===== src/rtl/pulse_indicator_driver_pkg.sv =====
// ---------------------------------------------------------------------------
// pulse_indicator_driver_pkg
// Shared types and elaboration-time helpers for the pulse indicator driver:
//   - state_e        : blink sequencer states (IDLE, ON, OFF)
//   - ms_to_cycles() : converts a millisecond duration into clock cycles
//   - width_for()    : bit width needed to hold values 0..max_val (min 1)
// ---------------------------------------------------------------------------
package pulse_indicator_driver_pkg;

  typedef enum logic [1:0] {
    IDLE = 2'd0,
    ON   = 2'd1,
    OFF  = 2'd2
  } state_e;

  // Cycles per millisecond first, so large clock rates do not overflow
  // before the multiply.
  function automatic longint ms_to_cycles(input longint freq, input longint ms);
    return (freq / 1000) * ms;
  endfunction

  function automatic int width_for(input longint max_val);
    if (max_val < 1) return 1;
    return $clog2(max_val + 1);
  endfunction

endpackage


===== src/rtl/pulse_indicator_driver_blink_timer.sv =====
// ---------------------------------------------------------------------------
// pulse_indicator_driver_blink_timer
// Loadable down-counter shared by the ON and OFF phases. A load takes
// priority; otherwise the count decrements until it reaches zero and then
// rests there.
// Ports:
//   clk        in   system clock, rising edge
//   rst_n      in   asynchronous active-low reset (count -> 0)
//   load       in   load load_value this cycle
//   load_value in   value to load (phase length minus one)
//   zero       out  count is zero (last cycle of the current phase)
// ---------------------------------------------------------------------------
module pulse_indicator_driver_blink_timer #(
  parameter int TW = 1
) (
  input  logic          clk,
  input  logic          rst_n,
  input  logic          load,
  input  logic [TW-1:0] load_value,
  output logic          zero
);

  logic [TW-1:0] timer_q;
  logic [TW-1:0] timer_d;

  always_comb begin
    timer_d = timer_q;
    if (load) begin
      timer_d = load_value;
    end else if (timer_q != '0) begin
      timer_d = timer_q - TW'(1);
    end
  end

  always_ff @(posedge clk or negedge rst_n) begin
    if (!rst_n) begin
      timer_q <= '0;
    end else begin
      timer_q <= timer_d;
    end
  end

  assign zero = (timer_q == '0);

endmodule


===== src/rtl/pulse_indicator_driver.sv =====
// ---------------------------------------------------------------------------
// pulse_indicator_driver
// Turns debounced event pulses into visible LED blinks: one ON_MS blink per
// event followed by an OFF_MS dark gap. Events arriving while a blink is in
// progress are queued in a saturating counter; an event that finds the
// counter full is dropped and latches the sticky overflow flag.
// Ports:
//   clk            in   system clock, rising edge
//   rst_n          in   asynchronous active-low reset
//   event_in       in   event request, only its rising edge counts
//   clear_overflow in   synchronous clear of overflow (a same-cycle drop wins)
//   led_out        out  registered LED drive, 1 = lit
//   busy           out  registered, 1 while blinking or in the dark gap
//   pending        out  registered count of queued, not yet started events
//   overflow       out  sticky flag, an event was dropped at saturation
// ---------------------------------------------------------------------------
module pulse_indicator_driver
  import pulse_indicator_driver_pkg::*;
#(
  parameter int CLK_FREQ     = 50000000,
  parameter int ON_MS        = 100,
  parameter int OFF_MS       = 100,
  parameter int PENDING_BITS = 4
) (
  input  logic                    clk,
  input  logic                    rst_n,
  input  logic                    event_in,
  input  logic                    clear_overflow,
  output logic                    led_out,
  output logic                    busy,
  output logic [PENDING_BITS-1:0] pending,
  output logic                    overflow
);

  localparam longint ON_CYC  = ms_to_cycles(longint'(CLK_FREQ), longint'(ON_MS));
  localparam longint OFF_CYC = ms_to_cycles(longint'(CLK_FREQ), longint'(OFF_MS));
  localparam longint MAX_CYC = (ON_CYC > OFF_CYC) ? ON_CYC : OFF_CYC;
  localparam int     TW      = width_for(MAX_CYC);

  localparam logic [TW-1:0] ON_LOAD  = TW'(ON_CYC - 1);
  localparam logic [TW-1:0] OFF_LOAD = TW'(OFF_CYC - 1);
  localparam logic [PENDING_BITS-1:0] PEND_MAX = '1;

  if (ON_CYC < 1) begin : g_on_cyc_check
    $error("pulse_indicator_driver: ON phase shorter than one clock cycle");
  end
  if (OFF_CYC < 1) begin : g_off_cyc_check
    $error("pulse_indicator_driver: OFF phase shorter than one clock cycle");
  end

  state_e                  state_q, state_d;
  logic                    ev_dly_q;
  logic [PENDING_BITS-1:0] pend_q, pend_d;
  logic                    ovf_q, ovf_d;
  logic                    led_q, led_d;
  logic                    busy_q, busy_d;

  logic                    rise;
  logic                    start;
  logic                    drop;
  logic                    tmr_load;
  logic [TW-1:0]           tmr_value;
  logic                    tmr_zero;

  // ev_dly_q resets to 1 so an input already high at reset release is not
  // mistaken for a fresh event.
  assign rise = event_in & ~ev_dly_q;

  pulse_indicator_driver_blink_timer #(
    .TW (TW)
  ) u_blink_timer (
    .clk        (clk),
    .rst_n      (rst_n),
    .load       (tmr_load),
    .load_value (tmr_value),
    .zero       (tmr_zero)
  );

  // Sequencer: a queued blink starts straight from the last OFF cycle, so
  // back-to-back blinks never pass through IDLE.
  always_comb begin
    state_d   = state_q;
    start     = 1'b0;
    tmr_load  = 1'b0;
    tmr_value = ON_LOAD;
    case (state_q)
      IDLE: begin
        if (pend_q != '0) begin
          state_d  = ON;
          start    = 1'b1;
          tmr_load = 1'b1;
        end
      end
      ON: begin
        if (tmr_zero) begin
          state_d   = OFF;
          tmr_load  = 1'b1;
          tmr_value = OFF_LOAD;
        end
      end
      OFF: begin
        if (tmr_zero) begin
          if (pend_q != '0) begin
            state_d  = ON;
            start    = 1'b1;
            tmr_load = 1'b1;
          end else begin
            state_d = IDLE;
          end
        end
      end
      default: begin
        state_d = IDLE;
      end
    endcase
    led_d  = (state_d == ON);
    busy_d = (state_d != IDLE);
  end

  // Queue: a rise and a start in the same cycle cancel out. A start only
  // happens with pend_q != 0, so the decrement cannot underflow.
  always_comb begin
    pend_d = pend_q;
    drop   = 1'b0;
    if (rise && !start) begin
      if (pend_q == PEND_MAX) begin
        drop = 1'b1;
      end else begin
        pend_d = pend_q + PENDING_BITS'(1);
      end
    end else if (!rise && start) begin
      pend_d = pend_q - PENDING_BITS'(1);
    end
    ovf_d = clear_overflow ? 1'b0 : ovf_q;
    if (drop) begin
      ovf_d = 1'b1;
    end
  end

  always_ff @(posedge clk or negedge rst_n) begin
    if (!rst_n) begin
      state_q  <= IDLE;
      ev_dly_q <= 1'b1;
      pend_q   <= '0;
      ovf_q    <= 1'b0;
      led_q    <= 1'b0;
      busy_q   <= 1'b0;
    end else begin
      state_q  <= state_d;
      ev_dly_q <= event_in;
      pend_q   <= pend_d;
      ovf_q    <= ovf_d;
      led_q    <= led_d;
      busy_q   <= busy_d;
    end
  end

  assign led_out  = led_q;
  assign busy     = busy_q;
  assign pending  = pend_q;
  assign overflow = ovf_q;

endmodule

===== config.mk =====
export PLATFORM = ihp-sg13g2
export DESIGN_NAME = pulse_indicator_driver
export DESIGN_NICKNAME = d
export VERILOG_FILES = /design/src/rtl/pulse_indicator_driver_pkg.sv /design/src/rtl/pulse_indicator_driver_blink_timer.sv /design/src/rtl/pulse_indicator_driver.sv
export SDC_FILE = /design/constraint.sdc
export NUM_CORES = 1
export LEC_CHECK = 0
export ABC_AREA = 1
export BUFFER_PORTS_ARGS = -buffer_cell sg13g2_buf_4
export CAP_MARGIN = 15
export CORE_MARGIN = 24
export CORE_UTILIZATION = 58
export DETAILED_ROUTE_END_ITERATION = 16
export PLACE_DENSITY = 0.9
export SLEW_MARGIN = 20
export SYNTH_ARGS = -nofsm -noshare
export SYNTH_HDL_FRONTEND = slang
export SYNTH_SLANG_ARGS = --single-unit

===== constraint.sdc =====
create_clock -name clk -period 1.95 [get_ports clk]
set_input_delay 0.39 -clock clk [delete_from_list [all_inputs] [get_ports clk]]
set_output_delay 0.39 -clock clk [all_outputs]
set_load 0.02 [all_outputs]

# Word-level counts from Yosys, hierarchy flattened
# Cells that the tools add are included.
[word_totals]
ff_bits = 33
in_bits = 4
elab_cells = 49
[classes]
add_sub_neg = 3
n_eq_ne = 5
n_mux = 19
n_bitwise = 2
n_reduce_logical = 13
[op_table]
columns = ["op", "n"]
rows = [
  ["2-to-1 mux 23 bit", 2],
  ["logical NOT 23 bit", 1],
  ["nonzero test 23 bit", 1],
  ["subtractor 23 x 1 -> 23 bit, second input constant", 1],
  ["2-to-1 mux 4 bit", 3],
  ["2-to-1 mux 1 bit", 8],
  ["nonzero test 2 bit", 4],
  ["2-to-1 mux 2 bit", 3],
  ["one-hot mux 2 bit (3 select lines)", 1],
  ["adder 4 x 1 -> 4 bit, second input constant", 1],
  ["equality test 2 x 1 -> 1 bit, second input constant", 2],
  ["equality test 4 bit, second input constant", 1],
  ["nonzero test 4 bit", 1],
  ["subtractor 4 x 1 -> 4 bit, second input constant", 1],
  ["one-hot mux 1 bit (3 select lines)", 1],
  ["equality test 2 bit, second input constant", 1],
  ["logical AND 1 bit", 2],
  ["logical NOT 1 bit", 2],
  ["logical NOT 2 bit", 1],
  ["inequality test 2 bit, second input constant", 1],
  ["one-hot mux 1 bit (2 select lines)", 1],
  ["AND reduction 2 bit", 1],
  ["bitwise AND 1 bit", 1],
  ["NOT 1 bit", 1],
]

# Depth between registers and ports, before layout
# Gate-level depths: netlist (run 1).
[depth]
depth_word = 8
depth_mapped = 15
mapped_depth_nobuf = 15

# By module
# From an unflattened synthesis (run 1), not the netlist that was laid out.
[hier_totals]
hier_cells = 234
area_unflattened_um2 = 3338.5
[modules_own_cells]
columns = ["mod", "instances", "cells_each", "area_each_um2"]
rows = [
  ["pulse_indicator_driver_blink_timer", 1, 173, 2407.7],
  ["pulse_indicator_driver", 1, 61, 930.8],
]

# Worst setup path after synthesis (run 1)
# OpenSTA, ideal clock, no wires.
[synth_path]
path_type = "flip-flop to flip-flop"
start = "reg u_blink_timer.timer_q[2]"
end = "reg pend_q[3], in the netlist pending[3]"
setup_ns = 0.117
arrival_ns = 1.467
slack_ns = 0.366
path_stages_with_launch = 16
path_buffers = 0
synth_period_minus_slack_ns = 1.584
path_cell_list = "dfrbpq_1 nor2_1 nand2_1 nor2_2 nand4_1 nor3_2 nand3_1 nand2_1 nand2_2 a21oi_1 a21oi_1 nand2_1 nand2_1 nand2_1 nand3_1 nand2_1"
[synth_between]
elab_chain_cells = 7
[synth_rtl]
columns = ["item", "line_no", "rtl"]
rows = [
  ["start: declaration", "pulse_indicator_driver_blink_timer.sv:23", "logic [TW-1:0] timer_q;"],
  ["start signal: assignment", "pulse_indicator_driver_blink_timer.sv:39", "timer_q <= timer_d;"],
  ["logical NOT 23 bit *", "pulse_indicator_driver_blink_timer.sv:43", "assign zero = (timer_q == '0);"],
  ["2-to-1 mux 1 bit *", "pulse_indicator_driver.sv:102", "if (tmr_zero) begin"],
  ["one-hot mux 1 bit (2 select lines) *", "pulse_indicator_driver.sv:86", "case (state_q)"],
  ["logical NOT 1 bit", "pulse_indicator_driver.sv:125", "if (rise && !start) begin"],
  ["logical AND 1 bit", "pulse_indicator_driver.sv:125", ""],
  ["inequality test 2 bit (no line) / nonzero test 2 bit (equally long branches)", "-", ""],
  ["AND reduction 2 bit (no line)", "-", ""],
  ["end signal: assignment", "pulse_indicator_driver.sv:151", "pend_q <= pend_d;"],
  ["end: declaration", "pulse_indicator_driver.sv:53", "logic [PENDING_BITS-1:0] pend_q, pend_d;"],
]
# Every way passes the cells marked *; elsewhere a longest branch is shown, timed or not.
# A chain may end at the register's enable or synchronous reset.

# Final worst setup path (run 1)
[layout_path]
start = "reg u_blink_timer.timer_q[2]"
end = "reg u_blink_timer.timer_q[19]"
[layout_between]
elab_chain_cells = 4
[layout_rtl]
columns = ["item"]
rows = [
  ["parallel branches: the longest is 4 deep, another holds subtractor 23 x 1 -> 23 bit"],
]
# Several ways; the timed one is not identified. The select of a mux whose other input is x is not followed.

==> results of run 1 <==
worst max-delay path, stage by stage, from the launching register on:
cell	delay, ns
dfrbpq_1	0.19
nor2_1	0.10
nand2_1	0.08
nor2_2	0.09
nand4_1	0.10
buf_2	0.12
nor3_2	0.17
nand3_1	0.19
nand2_2	0.08
nand2_2	0.09
buf_1	0.12
nand2_1	0.06
buf_1	0.15
nor2_1	0.06
o21ai_1	0.09
flip-flops by register name, summed over array words and instances, names as in the netlist:
| register | cells |
|---|---|
| pending | 4 |
| ev_dly_q | 1 |
| busy | 1 |
| led_out | 1 |
| state_q | 1 |
| overflow | 1 |
| u_blink_timer.timer_q | 23 |
repair_timing:
action / CTS / global route
setup endpoints to repair: 0 / 18
setup buffers: 0 / 7
gates resized for setup: 0 / 4
routing by layer:
metal | vias to the layer above | share of wire | routed length, um
Metal3 | 59 | 0.42 | 2040
Metal4 | 2 | 0.048 | 235
Metal2 | 618 | 0.53 | 2589
Metal1 | 677 | - | -
Metal5 | - | 0.00062 | 3
report_power, final:
part           switching [mW]  internal [mW]
Combinational           0.122         0.0940
Clock                   0.145          0.168
Sequential             0.0374          0.907
cells by family (layout without fill, tap and decap cells):
group,after synthesis,after routing,synth area share
compound gates,24,24,0.08230
xor+xnor,9,9,0.04595
buf+inv,24,58,0.04850
flops,32,32,0.5514
simple gates,92,92,0.2719
through the flow:
stage               hold slack, ns  total power, mW     TNS (ns)
floorplan                   0.2686            1.057            0
global placement            0.2870            1.141            0
detailed placement          0.2909            1.157            0
CTS                         0.2956            1.470            0
global route                0.2878            1.529  -0.00007749
finish                      0.2986            1.473            0
cell usage in the layout (no fill, tap or decap), drive strengths merged:
| cell | instances |
|---|---|
| nand2 | 36 |
| buf | 36 |
| dfrbpq | 32 |
| inv | 22 |
| nor2 | 22 |
| nand3 | 13 |
| a21oi | 12 |
| o21ai | 8 |
| xnor2 | 7 |
| nand2b | 6 |
| nand4 | 3 |
| nor3 | 3 |
| or3 | 2 |
| a21o | 2 |
| nor2b | 2 |
| xor2 | 2 |
| a22oi | 2 |
| or2 | 1 |
| nor4 | 1 |
| and3 | 1 |
| nand3b | 1 |
| and2 | 1 |
final cells by class:
| class | count | share of cell area |
|---|---|---|
| clock buffer | 9 | 0.04027 |
| inverter | 22 | 0.03747 |
| multi-input combinational | 125 | 0.3551 |
| sequential | 32 | 0.4832 |
| timing repair buffer | 27 | 0.08389 |
how the worst max path moves through the flow:
stage                                endpoint  depth (start not counted)
CTS                                pending[3]                         15
global placement                   pending[3]                         15
global route        u_blink_timer.timer_q[19]                         14
detailed placement                 pending[3]                         15
floorplan                          pending[3]                         15
finish              u_blink_timer.timer_q[19]                         14
==> results summary, run 1 <==
TritonCTS built the clock tree. The Metal2 usage is 0.1386. The commonest cells after synthesis are 34 x nand2_1, 32 x dfrbpq_1, 21 x inv_1. The number of max-fanout violations in the final report was 0. Setup slack on the worst reg-to-reg path comes out at 0.12 ns. CTS saw 32 sinks. The aggregate global-route resource usage came out at 0.05079. The signal arrival time at the worst endpoint came out at 1.91 ns. The end-of-flow core utilization is 0.7254. The chip height is 118.0 um. After global routing, the most crowded layer is Metal2. The total number of tap cells is 0.

The startpoint identified for the worst hold timing path is event_in. The number of global-route vias before repair is 1314. The global routing Metal4 resource utilization is 0.

The launching point of the worst reg2reg path is u_blink_timer.timer_q[2]. The global-route Metal3 utilization is 0.07247. The TritonCTS buffer count is 9. The number of placement rows came out at 17. The largest area contributor in the synthesized netlist is dfrbpq_1. Summed over all layers, the routed wires come to 4869 um. In this run the power density over the cells is 454.0 nW/um2.

Fill cells in the final layout number 187. Detailed placement finished with a half-perimeter wire length of 3624 um. The most instantiated flip-flop cell in the synthesis netlist is dfrbpq_1. Entering global routing, the biggest net connects 9 pins. The maximum clock path buffer count came out at 2. The share of layout cells above drive strength 1 came out at 0.1442. The design area is 3244 um2. In this run the worst hold path is classified as in -> reg.

The number of cells traversed by the worst hold path came out at 2. Dividing the final minimum period by the clock period gives 0.9366. The first-pass GRT wire length came out at 7740 um. The number of cells on the worst reg-to-reg path came out at 14.

The headroom to the max-slew limit is 0.9019. IR analysis of the VDD net gives a maximum drop of 0.01784 V. The area fraction of the dominant cell type after synthesis is 0.5514. The total of endpoints with negative setup slack in the final report is 0.

The number of antenna diodes in the final layout is 0. The minimum period implied by the final worst setup slack came out at 1.826 ns. The count of unique library cells instantiated by Yosys came out at 28.

In this run the count of I/O pins placed on the die edge is 11. The total number of vias came out at 1356. The synthesized netlist net count came out at 185. At the end of routability-driven placement, the weighted congestion stood at 0.4789.

The final number of hold-violating endpoints came out at 0. Prior to clock tree synthesis, the placed netlist has a worst setup slack of 0.07576 ns. The cell sitting at the root of the clock tree is a buf_4. The flow ran to the end, and the final reports show no timing, DRC or antenna violations. After synthesis, the cell types taking the most area are dfrbpq_1 55%, nand2_1 8.7%, nor2_1 5.1%. The most critical setup path has its startpoint at u_blink_timer.timer_q[2]. The area used by sequential logic in the layout is 1568 um2. On the final layout, the worst clock skew is 0.004895 ns. The worst-case hold path end point is ev_dly_q. In this run the critical register-to-register path is captured at u_blink_timer.timer_q[19]. The slew at the pin closest to its max-slew limit came out at 0.2459 ns. The x dimension of the die came out at 118.0 um. After the last flow step, the layout net total stands at 221. The average routed wire per standard cell came out at 22.65 um. The detailed router finished its first iteration with 158 violations. The final-report max-slew violation count came to 0. The post-synthesis instance area is 2843 um2. The area of the multi-input gates is 1152 um2. The leakage power total came out at 97.56 nW. The full die area is 13930 um2. For the worst setup path, the data required time is 2.04 ns. For the worst-skew pair, the clock arrives at the later sink with an insertion delay of 0.22 ns. The instance count after placement with tap cells included is 199. The initial core utilization came out at 0.6357. STA classifies the critical path endpoint as a register. The final cell count without fillers came out at 215. For this run, the number of Yosys warnings is 1. The count of TritonRoute iterations in the first routing pass is 4.

Yosys instantiated no cell more often than nand2_1. The signed area change from the synthesized netlist to the final layout came out at 14.10%. The total cell area at the placement stage is 3045 um2. The fmax came out at 547.6 MHz. For this run the aggregate overflow at the end of global routing stands at 0. The core footprint is 4473 um2. Synthesis handed over a netlist of 181 instances. The remaining routing DRC violations came out at 0. The worst setup path is launched from a register. The number of flip-flops and latches in the synthesized netlist is 32. The final antenna-violating net count is 0. The via-per-instance ratio came out at 6.307.

The largest driver fanout on the critical path came out at 5. The category of the most critical setup path is reg -> reg. The initial antenna violation count came to 0.

Max-cap violations in this run came to 0. The fraction of the yosys area taken by sequential cells came out at 0.5514. The quantity of I/O buffers inserted on ports is 10. Setup slack closes at 0.1237 ns. Clock-pin slew was measured on the worst setup and hold paths at 0.04 ns. The average instance in the mapped netlist occupies 15.71 um2. The count of hold-fix buffers inserted at cts came out at 0. The H-tree level count came out at 3.
No activity file was read; power rests on OpenSTA's default activity.
==> run 2, diff against run 1 <==
==> constraint.sdc (replaced) <==
create_clock -name clk -period 1.95 [get_ports clk]
set_input_delay 0.2925 -clock clk [delete_from_list [all_inputs] [get_ports clk]]
set_output_delay 0.2925 -clock clk [all_outputs]
set_load 0.02 [all_outputs]
==> run 2 against run 1 <==
Clock-buffer cell count did not move. Critical endpoint is now pending[3]. Cell count increased by 0.47%. Highest routed layer is now Metal4. Sequential share of layout area grew 0.081 points. Largest cell class unchanged. Setup slack improved by 0.011 ns. Largest power group unchanged. Global-route usage is essentially flat. Hold slack worse by 0.091 ns.
==> results summary, run 2 (synthesis results as in run 1) <==
The run finished with clean final reports. The weighted congestion reported at the end of routability-driven placement is 0.4776. The number of global-route vias before repair came out at 1277. The TritonCTS clock tree is built.

The x dimension of the die came out at 118.0 um. STA classifies the critical path startpoint as a register. The headroom to the max-slew limit is 0.8899. The initial utilization of the core area, before any placement, comes to 0.6357. Power spread over the standard cell area amounts to 452.7 nW/um2. For this run, the top clock speed supported by timing is 550.8 MHz. The peak ir drop on the vdd network is 0.004913 V.

The H-tree generated during clock tree synthesis spans 3 levels. The relative contribution of sequential cells to total power came out at 0.643. The largest register by flop count is u_blink_timer.timer_q.

The number of placement rows is 17. The count of TritonRoute iterations in the first routing pass came out at 4. The count of hold-fix buffers inserted at cts is 0.

The quantity of I/O buffers inserted on ports is 10. The library cell used most frequently in the layout, excluding fill and tap cells, is nand2_1. The core footprint came out at 4473 um2. The area used by sequential logic in the layout is 1568 um2. Dividing the final minimum period by the clock period gives 0.9311. The maximum number of pins on one net before global-route repair came out at 9. The final routed wirelength across all metal layers came out at 4789 um. The chip height is 118.0 um. The clock input transition at the sequential cells of the worst setup and hold paths is 0.04 ns.

In the layout the commonest cells are 34 x nand2_1, 32 x dfrbpq_1, 21 x inv_1, 20 x nor2_1, 19 x buf_4. The first-pass GRT wire length came out at 7696 um. The die covers 13930 um2.

The later pin in the worst-skew pair is clocked with a latency of 0.21 ns. The final-report max-slew violation count came out at 0. The largest stage delay on the critical path came out at 0.21 ns.

The number of max-fanout violations in the final report is 0. The remaining global-route overflow is 0. The number of max-cap violations came out at 0.

On the critical path the largest part of the delay comes from simple AND/OR/NAND/NOR gates. The total I/O pin count came out at 11. The critical path buffer and inverter count came out at 0. The share of layout cells above drive strength 1 came out at 0.1250. After legalization and detailed placement, the total HPWL measured 3672 um. For flop-to-flop paths, the worst setup slack is 0.13 ns. The final-layout setup total negative slack came out at 0 ns. Data on the critical path is required at its endpoint by 2.05 ns. Of the total power, the share spent switching nets is 0.2035.

The finished cells cover 3239 um2. On the final layout, the worst clock skew is 0.006913 ns. The signed area change from the synthesized netlist to the final layout is 13.91%. The internal power of the cells totals 1.168 mW. The total number of tap cells came out at 0. In this run the static leakage power is 95.41 nW.

The endpoint kind of the worst setup timing path is a register. The final number of hold-violating endpoints came out at 0. The remaining routing DRC violations came out at 0. The longest clock path from root to sink contains 2 buffers. The number of nets in the layout is 222. The cell with the largest stage delay on the worst path is dfrbpq_1. The signal arrival time at the worst endpoint came out at 1.92 ns. The total number of vias is 1313.

For this design the total switching power over the nets is 0.2983 mW. The clock sink count came out at 32. The total cell area at the placement stage came out at 3052 um2. Dividing the detail-routed wire length by the instance count gives 22.17 um.

The clock group share of total power is 0.213. The initial antenna violation count came out at 0. The slew at the pin closest to its max-slew limit came out at 0.2760 ns. The final antenna-violating net count is 0.

The TritonCTS buffer count is 9. The signal on the critical path passes through nor2_2 -> nand2b_1 -> nor2_2 -> nand4_1 -> nor3_2 -> nand3_1 -> nand2_1 -> nand2_2 -> nand2_2 -> nor4_1 -> a21oi_2 -> nand2b_1 -> nand2_1. Across every metal layer, demand over resource in global routing totals 0.05050. The category of the most critical setup path is reg -> reg.

The path category of the worst min-delay check is in -> reg. Counting I/O delays and the setup requirement, the final critical path takes 1.816 ns. The design draws 1.466 mW.

The largest driver fanout on the critical path is 7. The register with the most flip-flops in the layout has 23 of them. The total of endpoints with negative setup slack in the final report is 0. In this run the clock root is driven by a buf_4. The number of inserted diodes came out at 0. The part of the total power dissipated in combinational logic is 0.144. The detailed router finished its first iteration with 93 violations. After detailed routing, the number of vias per cell comes to 6.079. The area of the multi-input gates came out at 1143 um2. The fill cell total of the finished layout came out at 197.
run 2: cell types whose count changed in the layout (fill, tap and decap cells not counted), sizes merged:
cell,previous run,this run
buf,36,37
run 2: routing by layer:
| layer | GRT usage | wire length [um] | vias up |
|---|---|---|---|
| Metal3 | 0.07016 | 1892 | 52 |
| Metal4 | 0.002685 | 298 | 0 |
| Metal5 | 0 | 0 | - |
| Metal2 | 0.1376 | 2598 | 579 |
| Metal1 | - | - | 682 |
run 2: worst paths after layout:
check / startpoint / endpoint / depth (start not counted)
worst max-delay path: u_blink_timer.timer_q[0] / pending[3] / 13
worst min-delay path: event_in / ev_dly_q / 2
worst max register to register: u_blink_timer.timer_q[0] / pending[3] / 13
worst min register to register: u_blink_timer.timer_q[19] / u_blink_timer.timer_q[19] / 2
max in group asynchronous: rst_n / busy / 3
min in group asynchronous: rst_n / u_blink_timer.timer_q[11] / 1
run 2: power groups by stage:
stage          clock [mW]  combinational [mW]  sequential [mW]
2_1_floorplan           0              0.0938            0.963
3_3_place_gp            0               0.196            0.945
3_5_place_dp            0               0.209            0.949
4_1_cts             0.319               0.211            0.941
5_1_grt             0.352               0.234            0.946
6_report            0.313               0.211            0.942
run 2: what timing repair did:
| action | CTS | global route |
|---|---|---|
| gates resized for setup | 0 | 1 |
| setup endpoints to repair | 0 | 15 |
| endpoints found under the hold margin | 0 | 0 |
| setup buffers | 0 | 7 |
run 2: layout make-up:
type / instances / area share
inverter: 22 / 0.03754
multi-input combinational: 125 / 0.3529
sequential: 32 / 0.4840
clock buffer: 9 / 0.04034
timing repair buffer: 28 / 0.08515
run 2: per-stage QoR:
stage,utilization,cells,setup slack (ns),hold WS [ns]
3_5_place_dp,0.6824,200,0.09069,0.3028
2_1_floorplan,-,181,0.3657,0.2686
3_3_place_gp,0.6824,200,0.2110,0.2889
5_1_grt,0.7241,216,-0.03784,0.1912
6_report,0.7241,216,0.1344,0.2080
4_1_cts,0.7116,209,0.08749,0.2021
